<file path="config.mk">
export PLATFORM = ihp-sg13g2
export DESIGN_NAME = unidade_controle
export DESIGN_NICKNAME = d
export VERILOG_FILES = /design/src/rtl/unidade_controle_pkg.sv /design/src/rtl/unidade_controle_decodificador_3x8.sv /design/src/rtl/unidade_controle.sv
export SDC_FILE = /design/constraint.sdc
export NUM_CORES = 1
export LEC_CHECK = 0
export BUFFER_PORTS_ARGS = -buffer_cell sg13g2_buf_2
export CAP_MARGIN = 20
export CORE_AREA = 22 22 85 88
export CTS_BUF_LIST = sg13g2_buf_2 sg13g2_buf_4 sg13g2_buf_8
export CTS_CLUSTER_SIZE = 6
export DETAILED_ROUTE_END_ITERATION = 16
export DIE_AREA = 0 0 107 110
export GPL_TIMING_DRIVEN = 0
export SLEW_MARGIN = 15
export SYNTH_ARGS = -nofsm -noshare
export SYNTH_HDL_FRONTEND = slang
export SYNTH_SLANG_ARGS = --single-unit
</file>
<file path="constraint.sdc">
create_clock -name clock -period 0.8 [get_ports clock]
set_input_delay 0.16 -clock clock [delete_from_list [all_inputs] [get_ports clock]]
set_output_delay 0.16 -clock clock [all_outputs]
set_load 0.01 [all_outputs]
</file>
<file path="src/rtl/unidade_controle_pkg.sv">
// Shared constants for the control unit, bus source multiplexer and datapath:
// opcodes, sequencing states, bus select codes and ALU operation codes.
package pacote_controle;

  localparam int N_REGS_DEFAULT = 8;

  typedef enum logic [1:0] {
    T0 = 2'd0,
    T1 = 2'd1,
    T2 = 2'd2,
    T3 = 2'd3
  } estado_t;

  localparam logic [3:0] OP_MV   = 4'd0;
  localparam logic [3:0] OP_MVI  = 4'd1;
  localparam logic [3:0] OP_ADD  = 4'd2;
  localparam logic [3:0] OP_SUB  = 4'd3;
  localparam logic [3:0] OP_AND  = 4'd4;
  localparam logic [3:0] OP_MVNZ = 4'd5;

  // Codes 0..7 on the bus select address r0..r7 directly.
  localparam logic [3:0] SEL_IMM = 4'd8;
  localparam logic [3:0] SEL_R   = 4'd9;

  localparam logic [1:0] ALU_ADD = 2'd0;
  localparam logic [1:0] ALU_SUB = 2'd1;
  localparam logic [1:0] ALU_AND = 2'd2;

  function automatic logic eh_alu(input logic [3:0] op);
    return (op == OP_ADD) || (op == OP_SUB) || (op == OP_AND);
  endfunction

endpackage

</file>
<file path="src/rtl/unidade_controle_decodificador_3x8.sv">
// 3-to-8 one-hot decoder producing the register load enables, gated by i_en.
module decodificador_3x8 (
  input  logic       i_en,
  input  logic [2:0] i_addr,
  output logic [7:0] o_onehot
);

  always_comb begin
    o_onehot = '0;
    if (i_en) o_onehot[i_addr] = 1'b1;
  end

endmodule

</file>
<file path="src/rtl/unidade_controle.sv">
// Multi-cycle control unit: mv/mvi in two cycles, add/sub/and in four.
// Optional feature macro: CONTROLE_MVNZ_EN (opcode 5 = conditional move on g_nz).
module unidade_controle
  import pacote_controle::*;
#(
  parameter int N_REGS = 8
) (
  input  logic              clock,
  input  logic              reset,
  input  logic              run,
  input  logic [15:0]       din,
  input  logic              g_nz,
  output logic [3:0]        select,
  output logic [N_REGS-1:0] reg_en,
  output logic              ir_en,
  output logic              a_en,
  output logic              r_en,
  output logic [1:0]        alu_op,
  output logic              done
);

  estado_t     r_estado;
  estado_t     w_prox_estado;
  logic [15:0] r_ir;
  logic [3:0]  w_op;
  logic [2:0]  w_rx;
  logic [2:0]  w_ry;
  logic        w_wr_en;
  logic        w_unused;

  assign w_op = r_ir[15:12];
  assign w_rx = r_ir[11:9];
  assign w_ry = r_ir[8:6];

`ifdef CONTROLE_MVNZ_EN
  assign w_unused = ^r_ir[5:0];
`else
  assign w_unused = ^{g_nz, r_ir[5:0]};
`endif

  always_ff @(posedge clock) begin
    if (reset) begin
      r_estado <= T0;
      r_ir     <= '0;
    end else begin
      r_estado <= w_prox_estado;
      if (r_estado == T0 && run) r_ir <= din;
    end
  end

  // ir_en is masked by reset so that every output reads 0 while reset is held.
  always_comb begin
    w_prox_estado = r_estado;
    select        = 4'd0;
    w_wr_en       = 1'b0;
    ir_en         = 1'b0;
    a_en          = 1'b0;
    r_en          = 1'b0;
    alu_op        = ALU_ADD;
    done          = 1'b0;
    case (r_estado)
      T0: begin
        ir_en = run & ~reset;
        if (run) w_prox_estado = T1;
      end
      T1: begin
        w_prox_estado = T0;
        case (w_op)
          OP_MV: begin
            select  = {1'b0, w_ry};
            w_wr_en = 1'b1;
            done    = 1'b1;
          end
          OP_MVI: begin
            select  = SEL_IMM;
            w_wr_en = 1'b1;
            done    = 1'b1;
          end
          OP_ADD, OP_SUB, OP_AND: begin
            select        = {1'b0, w_rx};
            a_en          = 1'b1;
            w_prox_estado = T2;
          end
`ifdef CONTROLE_MVNZ_EN
          OP_MVNZ: begin
            select  = {1'b0, w_ry};
            w_wr_en = g_nz;
            done    = 1'b1;
          end
`endif
          default: done = 1'b1;
        endcase
      end
      T2: begin
        select        = {1'b0, w_ry};
        r_en          = 1'b1;
        w_prox_estado = T3;
        case (w_op)
          OP_SUB:  alu_op = ALU_SUB;
          OP_AND:  alu_op = ALU_AND;
          default: alu_op = ALU_ADD;
        endcase
      end
      T3: begin
        select        = SEL_R;
        w_wr_en       = 1'b1;
        done          = 1'b1;
        w_prox_estado = T0;
      end
      default: w_prox_estado = T0;
    endcase
  end

  decodificador_3x8 u_decodificador (
    .i_en    (w_wr_en),
    .i_addr  (w_rx),
    .o_onehot(reg_en)
  );

endmodule
</file>
==> results of run 1 <==
final timing paths:
path | to
max reg2reg | r_estado[1]$_SDFFE_PP0P_
min | r_ir[8]$_SDFFE_PP0P_
max | select[2]
min reg2reg | r_ir[8]$_SDFFE_PP0P_
area by class of cell:
cell class | count | area share, %
buffer | 1 | 0.338
clock buffer | 4 | 1.69
inverter | 9 | 2.37
multi-input combinational | 75 | 38.8
sequential | 12 | 27.9
tie | 12 | 4.06
timing repair buffer | 56 | 24.8
flip-flops by register name (all words and copies together), names as in the netlist:
| name | cells |
|---|---|
| r_ir | 10 |
| r_estado | 2 |
cell families (layout without fill, tap and decap cells):
group           Yosys count  after routing  share of synthesized area, %
compound gates           21             21                          14.3
buf+inv                  13             70                          8.62
flops                    12             12                          43.0
other cells               1             12                         0.531
simple gates             54             54                          33.6
per-stage QoR:
| step | util, % | total power (W) | setup slack (ns) | instance area (um2) |
|---|---|---|---|---|
| final | 53.1 | 0.00136 | -0.324 | 2140 |
| after global routing | 53.1 | 0.00140 | -0.415 | 2140 |
| after CTS | 52.0 | 0.00135 | -0.322 | 2100 |
| after detailed placement | 43.7 | 0.00107 | -0.324 | 1770 |
| after global placement | 43.0 | 0.00106 | -0.197 | 1740 |
| after floorplan | - | 0.000997 | -0.0532 | 1460 |
per-layer routing:
metal / part of all wire, % / vias to the layer above / routed length [um] / track usage (%)
Metal1: - / 462 / - / -
Metal2: 63 / 371 / 2190 / 12.3
Metal3: 35 / 10 / 1210 / 4.90
Metal4: 2.4 / 0 / 83 / 0
Metal5: 0 / - / 0 / 0
what timing repair did:
item,in CTS,in global routing
gates resized for setup,41,10
pin swaps,27,12
hold buffers,0,0
endpoints found under the setup margin,29,29
setup buffers,20,4
gates cloned,0,0
placed cells by master (no fill, tap or decap), drive strengths merged, types with 2 or more instances in the layout:
| cell type | synthesis | layout |
|---|---|---|
| nor2b | 2 | 2 |
| o21ai | 8 | 8 |
| buf | 4 | 61 |
| nand2b | 2 | 2 |
| nor3 | 6 | 6 |
| a21oi | 11 | 11 |
| nor4 | 3 | 3 |
| nor2 | 8 | 8 |
| or2 | 2 | 2 |
| inv | 9 | 9 |
| nand2 | 28 | 28 |
| tiehi | 1 | 12 |
| dfrbpq | 12 | 12 |
Yosys cell counts:
master,n
a22oi_1,1
nand2b_1,2
nand2_1,28
buf_1,1
a21oi_1,11
nor3_2,2
buf_8,2
nor3_1,4
buf_4,1
nor4_1,3
or2_1,1
tiehi,1
dfrbpq_1,12
o21ai_1,8
nor2_1,8
or2_2,1
and3_1,1
nor2b_2,1
or4_1,1
a21o_1,1
and2_1,1
inv_1,9
nor2b_1,1
power groups by stage:
stage               sequential, W  clock [W]  combinational [W]
floorplan                0.000884          0           0.000113
global placement         0.000891          0           0.000165
detailed placement       0.000892          0           0.000175
CTS                      0.000878   0.000227           0.000240
global route             0.000882   0.000247           0.000275
finish                   0.000880   0.000223           0.000252
==> results.md, run 1 <==
- PD cells: 632 nW/um2
- Routed len/inst: 20.6 um
- Final setup viols: 29
- # port buffers: 30
- Comb pwr share: 18.6%
- Synth Register Bits: 12
- Critical setup path kind: flop to primary output
- Global Route Usage Sum: 4.10%
- Setup TNS: -5.32 ns
- Pre-antenna DRT Iters: 4
- Synth top area share: 43.0%
- Crit end category: primary output
- Syn avg cell area: 13.5 um2
- Rows: 17
- Gp weighted congestion: 0.472
- Layout Cells excl Fill: 169
- CP Buf/Inv Count: 1
- Fin. Hold Viols: 0
- Initial antenna violation count: 0
- Num ports: 38
- Die Span Y: 110 um
- Critical path's largest stage delay: 0.23 ns
- Slew HR: 89.9%
- Hold Crit Start: reset
- Fillcell total: 236
- Slew Viols, Final: 0
- Reg2Reg Depth: 6
- Drt drc: 0
- Family with the most delay on the worst path: simple AND/OR/NAND/NOR gates
- RR Startpoint: r_ir[14]$_SDFFE_PP0P_
- Crit path depth: 5
- Critical path's slowest cell: dfrbpq_2
- Flop pwr share: 65.0%
- Synth area leader: dfrbpq_1
- First-pass GRT wire length: 5280 um
- Vias in the first global route: 862
- Antenna Nets Post-Route: 0
- Placed Instances: 146
- First DRT Iteration DRCs: 42
- Final nets: 190
- Tcrit/Tclk final: 141%
- CTS tree: done
- Leak: 131 nW
- CTS Sinks: 12
- CTS Root Cell: buf_2
- Worst Hold Depth: 2
- Critical Path Start: r_ir[15]$_SDFFE_PP0P_
- Top cell by count, worst path: o21ai_1
- DP HPWL: 2530 um
- Clock Pin Slew Worst Setup and Hold Paths: 0.07 ns
- Worst VDD drop: 6.02 mV
- Final min period: 1.12 ns
- Critical path startpoint category: flop
- Status: finished, violations left
- Synth-to-Final Area Change: 56.8%
- Initial Util: 33.9%
- CP Max Fanout: 6
- PnR worst setup slack: -0.324 ns
- Cells along the critical path: or4_1 -> o21ai_1 -> nand2_1 -> o21ai_1 -> buf_2
- Slew @ Worst Pin: 0.254 ns
- Number of diodes: 0
- Worst-skew pair later-pin latency: 0.17 ns
- Failing checks: negative setup slack
- Largest net degree at the start of global routing: 9
- RSZ-0062 raised after global routing: yes
- Total die area: 11800 um2
- Num CTS Buffers: 3
- Post-Syn Area: 1370 um2
- Internal power: 0.00108 W
- Hold slack final: 0.124 ns
- Tap Cells: 0
- Syn Inst Count: 101
- Sw frac: 20.7%
- Post-synth cell types: 23
- Flop-to-flop setup slack: -0.12 ns
- Htree depth: 1
- DR vias/cell: 4.99
- Core area: 4040 um2
- Clock network power share: 16.4%
- Routed vias: 843
- Sequential cell area: 599 um2
- Max Cap Viol: 0
- P_sw: 0.000280 W
- Setup Skew: 0.000428 ns
- Grt total ovfl: 0
- Synth top area cells: dfrbpq_1 43%, nand2_1 15%, a21oi_1 7.3%
- Clock Tree Buf Depth: 2
- Area of the multi-input gates: 833 um2
- Chip width: 107 um
- Total Wirelength: 3480 um
- Share of layout cells above drive strength 1: 52.7%
- Post-synthesis sequential area ratio: 43.0%
- Fmax achieved: 0.889 GHz
- Synth Warn #: 1
- Worst EP required: 0.64 ns
- Crit path DAT: 0.96 ns
- Max-fanout violation count: 0
- Hold Path Class: input pin to flop
(Power assumes the default switching activity.)
==> inputs of run 2 (changes only) <==
--- a/config.mk
+++ b/config.mk
@@ -16,4 +16,5 @@
 export SLEW_MARGIN = 15
 export SYNTH_ARGS = -nofsm -noshare
 export SYNTH_HDL_FRONTEND = slang
+export SYNTH_HIERARCHICAL = 1
 export SYNTH_SLANG_ARGS = --single-unit
==> run 2 against run 1 <==
Net effect: the flow still finishes with violations (negative setup slack); wire length up 14%; critical path depth did not move; die area unchanged; combinational power is 19% higher; largest cell class unchanged.
==> results.md, run 2 <==
- WL Metal2: 2280 um (+4.3%)
- CTS Sinks: 12 (unchanged)
- Synth Warn #: 4 (+3)
- Final nets: 200 (+5.3%)
- Fillcell total: 230 (-2.5%)
- Routed len/inst: 22.3 um (+8.1%)
- Critical setup path kind: flop to primary output
- CP Max Fanout: 3 (-3)
- Clock Tree Buf Depth: 2 (unchanged)
- RSZ-0062 raised after global routing: yes
- Initial antenna violation count: 0 (unchanged)
- Crit end category: primary output
- Worst EP required: 0.64 ns (about the same)
- Vias in the first global route: 892 (+3.5%)
- Initial Util: 32.2% (-1.6 points)
- Critical path startpoint category: flop
- Placed Area: 1700 um2 (-3.7%)
- Setup TNS: -5.92 ns (-0.602 ns)
- # port buffers: 30 (unchanged)
- Setup Skew: 0.00391 ns (+0.00349 ns)
- Synth Register Bits: 12 (unchanged)
- Final min period: 1.16 ns (+0.0364 ns)
- Status: finished, violations left
- Gp weighted congestion: 0.511 (+8.3%)
- DR vias/cell: 4.93 (-1.1%)
- Share of layout cells above drive strength 1: 54.2% (+1.5 points)
- Max-fanout violation count: 0 (unchanged)
- Num ports: 38 (unchanged)
- Antenna Nets Post-Route: 0 (unchanged)
- PnR worst setup slack: -0.361 ns (-0.0364 ns)
- Placement Setup Slack: -0.346 ns (-0.0217 ns)
- Slew @ Worst Pin: 0.203 ns (-0.0515 ns)
- Fin. Hold Viols: 0 (unchanged)
- CTS tree: done
- PD cells: 615 nW/um2 (-2.8%)
- Number of diodes: 0 (unchanged)
- Tap Cells: 0 (unchanged)
- Total Wirelength: 3990 um (+14%)
- Largest net degree at the start of global routing: 9 (unchanged)
- Final setup viols: 29 (unchanged)
- Most frequent cells in the layout: 40 x buf_2, 24 x buf_1, 14 x nand2_2
- First-pass GRT wire length: 5830 um (+10%)
- Total die area: 11800 um2 (unchanged)
- Commonest non-fill, non-tap cell in the layout: buf_2
- Htree depth: 1 (unchanged)
- Die Span Y: 110 um (unchanged)
- Rows: 17 (unchanged)
- Post-Syn Area: 1300 um2 (-4.8%)
- Synth top area cells: dfrbpq_1 45%, nand2_1 13%, a21oi_1 10%
- Area of the multi-input gates: 784 um2 (-5.9%)
- CTS Root Cell: buf_2
- Slew Viols, Final: 0 (unchanged)
- Num CTS Buffers: 3 (unchanged)
- Chip width: 107 um (unchanged)
- First DRT Iteration DRCs: 71 (+69%)
- Routed vias: 883 (+4.7%)
- DR WL Metal3: 1590 um (+31%)
- Global Route Usage Sum: 4.57% (+0.48 points)
- Syn Inst Count: 98 (-3.0%)
- Hold Path Class: input pin to flop
- Pre-antenna DRT Iters: 4 (unchanged)
- Synth-to-Final Area Change: 76.2%
- Tcrit/Tclk final: 145% (+4.6 points)
- Post-synth top cells: 23 x nand2_1, 15 x a21oi_1, 12 x dfrbpq_1, 11 x nor2_1, 8 x inv_1
- Post-synthesis sequential area ratio: 45.1% (+2.2 points)
- Largest Register: r_ir
- Sequential cell area: 599 um2 (unchanged)
- Failing checks: negative setup slack
- Synth Flop Type: dfrbpq_1
- Worst-skew pair later-pin latency: 0.17 ns (about the same)
- Post-synth cell types: 21 (-8.7%)
- Core area: 4040 um2 (unchanged)
- Overall power: 0.00141 W (+4.1%)
- Drt drc: 0 (unchanged)
- Clock Pin Slew Worst Setup and Hold Paths: 0.08 ns (about the same)
- Worst VDD drop: 12.4 mV (+110%)
- Most numerous cell in the Yosys netlist: nand2_1
- Largest registers: r_ir (10), r_estado (2)
- Grt total ovfl: 0 (unchanged)
- DP HPWL: 2680 um (+6.0%)
- Fmax achieved: 0.862 GHz (-3.1%)
- Slew HR: 91.9% (+2.1 points)
- Crit path DAT: 1.00 ns (+0.04 ns)
- Metal4 wire len: 118 um (+42%)
- Final Instance Area: 2300 um2 (+7.0%)
- Synth top area share: 45.1% (+2.2 points)
- Max FFs per register: 10 (unchanged)
- Syn avg cell area: 13.3 um2 (-1.9%)
- Leak: 127 nW (-3.2%)
- Max Used Layer: Metal4
- Max Cap Viol: 0 (unchanged)
- Synth area leader: dfrbpq_1
## run 2: where the power goes
part	total [W]	switching, W	internal [W]
Combinational	0.000300	0.000144	0.000156
Clock	0.000235	0.000136	0.0000992
Sequential	0.000875	0.0000254	0.000850
## run 2: cells by family (layout without fill, tap and decap cells)
logic type | Yosys count | in the layout | synth area share [%]
AND/OR/NAND/NOR | 51 | 51 | 32.6
AO/OA/AOI/OAI | 22 | 22 | 15.3
flip-flops | 12 | 12 | 45.1
buffers and inverters | 12 | 82 | 6.41
other | 1 | 12 | 0.557
## run 2: metal layers
| layer | GRT usage (%) | up-vias |
|---|---|---|
| Metal3 | 6.53 | 26 |
| Metal5 | 0 | - |
| Metal2 | 12.4 | 378 |
| Metal1 | - | 479 |
| Metal4 | 0 | 0 |
## run 2: worst paths after layout
path	end	cells after the start	slack, ns	startpoint
worst max-delay path	select[2]	5	-0.36	r_ir[12]$_SDFFE_PP0P_
worst min-delay path	r_ir[7]$_SDFFE_PP0P_	2	0.11	reset
worst max register to register	r_estado[1]$_SDFFE_PP0P_	10	-0.28	r_estado[1]$_SDFFE_PP0P_
worst min register to register	r_ir[6]$_SDFFE_PP0P_	2	0.32	r_ir[6]$_SDFFE_PP0P_
## run 2: worst max-delay path, stage by stage (launching register included)
cell	delay [ns]
dfrbpq_2	0.21
nand2b_1	0.09
o21ai_1	0.12
nand3_1	0.17
o21ai_1	0.12
buf_2	0.11
## run 2: final cells by class
| type | instances | share of cell area, % |
|---|---|---|
| Multi-Input combinational cell | 73 | 34.2 |
| Inverter | 8 | 2.29 |
| Buffer | 2 | 0.711 |
| Timing Repair Buffer | 68 | 31.4 |
| Tie cell | 12 | 3.79 |
| Clock buffer | 4 | 1.58 |
| Sequential cell | 12 | 26.1 |
## run 2: what timing repair did
item,4_1_cts,5_1_grt
hold buffers,0,0
setup buffers,26,12
pin swaps,19,13
resized for setup,38,30
setup endpoints to repair,29,29
## run 2: per-stage QoR
step / utilization [%] / hold WS, ns / instances
after CTS: 51.6 / 0.114 / 170
final: 56.8 / 0.115 / 179
after detailed placement: 42.1 / 0.294 / 143
after global placement: 41.4 / 0.295 / 139
after global routing: 56.8 / 0.111 / 179
after floorplan: - / 0.213 / 109
==> inputs of run 3 (changes only) <==
--- a/config.mk
+++ b/config.mk
@@ -7,11 +7,11 @@
 export LEC_CHECK = 0
 export BUFFER_PORTS_ARGS = -buffer_cell sg13g2_buf_2
 export CAP_MARGIN = 20
-export CORE_AREA = 22 22 85 88
+export CORE_AREA = 18 18 81 84
 export CTS_BUF_LIST = sg13g2_buf_2 sg13g2_buf_4 sg13g2_buf_8
 export CTS_CLUSTER_SIZE = 6
 export DETAILED_ROUTE_END_ITERATION = 16
-export DIE_AREA = 0 0 107 110
+export DIE_AREA = 0 0 99 102
 export GPL_TIMING_DRIVEN = 0
 export SLEW_MARGIN = 15
 export SYNTH_ARGS = -nofsm -noshare
==> run 3 against run 2 <==
Net effect: flip-flop and latch count is the same; clock power grew 4%; the run still ends with negative setup slack unresolved; non-clock buffer count shrank 2; critical endpoint is now select[0]; register-to-register slack gained 0.11 ns; clock skew grew 0.0019 ns; highest routed layer unchanged; fmax shrank 7.8%; die area shrank 14%; largest power group unchanged; global-route usage grew 1.0 points; via count grew 6.8%.
==> results.md, run 3 (synthesized netlist as in run 2, its figures left out) <==
- Status: finished, violations left
- Failing checks: negative setup slack
- PnR worst setup slack: -0.458 ns (-0.0976 ns)
- Total die area: 10100 um2 (-14%)
- Worst VDD drop: 4.91 mV (-60%)
- Number of diodes: 0 (unchanged)
- Clock Pin Slew Worst Setup and Hold Paths: 0.08 ns (about the same)
- First DRT Iteration DRCs: 50 (-30%)
- Critical setup path kind: flop to primary output
- Hold slack final: 0.120 ns (+0.00585 ns)
- Die Span Y: 102 um (-7.3%)
- Global Route Usage Sum: 5.57% (+1.0 points)
- CTS Root Cell: buf_2
- Crit end category: primary output
- CTS Sinks: 12 (unchanged)
- Total Wirelength: 4310 um (+8.1%)
- DR vias/cell: 5.33 (+8.0%)
- Clock network power share: 16.6% (about the same)
- Commonest non-fill, non-tap cell in the layout: buf_2
- Worst-skew pair later-pin latency: 0.18 ns (about the same)
- Slew HR: 91.2% (-0.67 points)
- CTS tree: done
- Max-fanout violation count: 0 (unchanged)
- Max FFs per register: 10 (unchanged)
- Initial antenna violation count: 0 (unchanged)
- P_sw: 0.000331 W (+8.2%)
- Metal3 GRT Util: 7.10% (+0.57 points)
- Core Util, Final: 59.5% (+2.7 points)
- Slew @ Worst Pin: 0.220 ns (+0.0168 ns)
- Drt drc: 0 (unchanged)
- Tap Cells: 0 (unchanged)
- Num ports: 38 (unchanged)
- Placement Setup Slack: -0.341 ns (+0.00465 ns)
- Antenna Nets Post-Route: 0 (unchanged)
- Clock Tree Buf Depth: 2 (unchanged)
- Grt peak-use layer: Metal2
- Rows: 17 (unchanged)
- Initial Util: 32.5% (+0.25 points)
- Core area: 4010 um2 (-0.76%)
- Comb pwr share: 24.1% (+2.8 points)
- Pre-antenna DRT Iters: 4 (unchanged)
- Num CTS Buffers: 3 (unchanged)
- RSZ-0062 raised after global routing: yes
- Gp weighted congestion: 0.491 (-3.8%)
- Final nets: 198 (-1.0%)
- Most frequent cells in the layout: 37 x buf_2, 20 x buf_1, 16 x nand2_2
- Fin. Hold Viols: 0 (unchanged)
- Tcrit/Tclk final: 157% (+12 points)
- Hold buffer count at cts: 0 (unchanged)
- Internal power: 0.00114 W (+3.4%)
- Largest registers: r_ir (10), r_estado (2)
- Final setup viols: 29 (unchanged)
- Flop pwr share: 59.3% (-2.7 points)
- CP Max Fanout: 5 (+2)
- Sw frac: 22.5% (+0.78 points)
- Metal2 GRT Util: 16.1% (+3.7 points)
- Worst EP required: 0.64 ns (about the same)
- Grt total ovfl: 0 (unchanged)
- # port buffers: 30 (unchanged)
- Final Instance Area: 2390 um2 (+4.0%)
- Largest net degree at the start of global routing: 9 (unchanged)
- First-pass GRT wire length: 5980 um (+2.5%)
- Fmax achieved: 0.795 GHz (-7.8%)
- PD cells: 617 nW/um2 (+0.38%)
- Chip width: 99 um (-7.5%)
- Leak: 121 nW (-4.8%)
- Critical path startpoint category: flop
- Setup TNS: -8.08 ns (-2.15 ns)
- Max Cap Viol: 0 (unchanged)
- Final min period: 1.26 ns (+0.0976 ns)
- Synth-to-Final Area Change: 83.3%
- Routed len/inst: 24.3 um (+9.3%)
- Slew Viols, Final: 0 (unchanged)
- Htree depth: 1 (unchanged)
- Routed vias: 943 (+6.8%)
- Vias in the first global route: 904 (+1.3%)
- Placed Area: 1700 um2 (unchanged)
- Metal4 Use GR: 0% (unchanged)
- Hold Path Class: input pin to flop
- Crit path DAT: 1.10 ns (+0.10 ns)
- Share of layout cells above drive strength 1: 56.5% (+2.3 points)
- Setup Skew: 0.00579 ns (+0.00188 ns)
- Largest Register: r_ir
- DP HPWL: 2490 um (-7.1%)
run 3: worst paths after layout:
| path | start | to | slack, ns | cells after the start |
|---|---|---|---|---|
| max | r_ir[13]$_SDFFE_PP0P_ | select[0] | -0.46 | 6 |
| min | reset | r_ir[7]$_SDFFE_PP0P_ | 0.12 | 2 |
| max reg2reg | r_estado[1]$_SDFFE_PP0P_ | r_ir[13]$_SDFFE_PP0P_ | -0.17 | 9 |
| min reg2reg | r_ir[8]$_SDFFE_PP0P_ | r_ir[8]$_SDFFE_PP0P_ | 0.32 | 2 |
run 3: critical path: stages, from the launching register on:
cell,delay [ns]
dfrbpq_1,0.26
nand2b_1,0.11
o21ai_1,0.09
buf_2,0.13
nand4_1,0.14
o21ai_1,0.08
buf_2,0.11
run 3: per-layer routing:
layer   vias up  routed length [um]
Metal1      475                   -
Metal2      436                2420
Metal3       32                1650
Metal4        0                 240
Metal5        -                   0
run 3: stage by stage:
stage	std cells	total power (W)
global placement	139	0.00104
global route	177	0.00152
finish	177	0.00147
floorplan	109	0.000981
CTS	172	0.00135
detailed placement	143	0.00105
run 3: repair_timing:
item / 4_1_cts / 5_1_grt
gates resized for setup: 38 / 37
setup endpoints to repair: 29 / 29
pin swaps: 17 / 22
setup buffers: 49 / 13
run 3: cell type report:
| cell class | count | area [um2] |
|---|---|---|
| Tie cell | 12 | 87.1 |
| Clock buffer | 4 | 36.3 |
| Inverter | 8 | 52.6 |
| Fill cell | 226 | 1620 |
| Timing Repair Buffer | 66 | 793 |
| Buffer | 2 | 30.8 |
| Sequential cell | 12 | 595 |
| Multi-Input combinational cell | 73 | 793 |
run 3: power by group through the flow:
stage | sequential [W] | combinational [W] | clock (W)
after floorplan | 0.000881 | 0.0000997 | 0
after global placement | 0.000888 | 0.000152 | 0
after detailed placement | 0.000889 | 0.000161 | 0
after CTS | 0.000872 | 0.000237 | 0.000239
after global routing | 0.000876 | 0.000380 | 0.000269
final | 0.000874 | 0.000355 | 0.000245
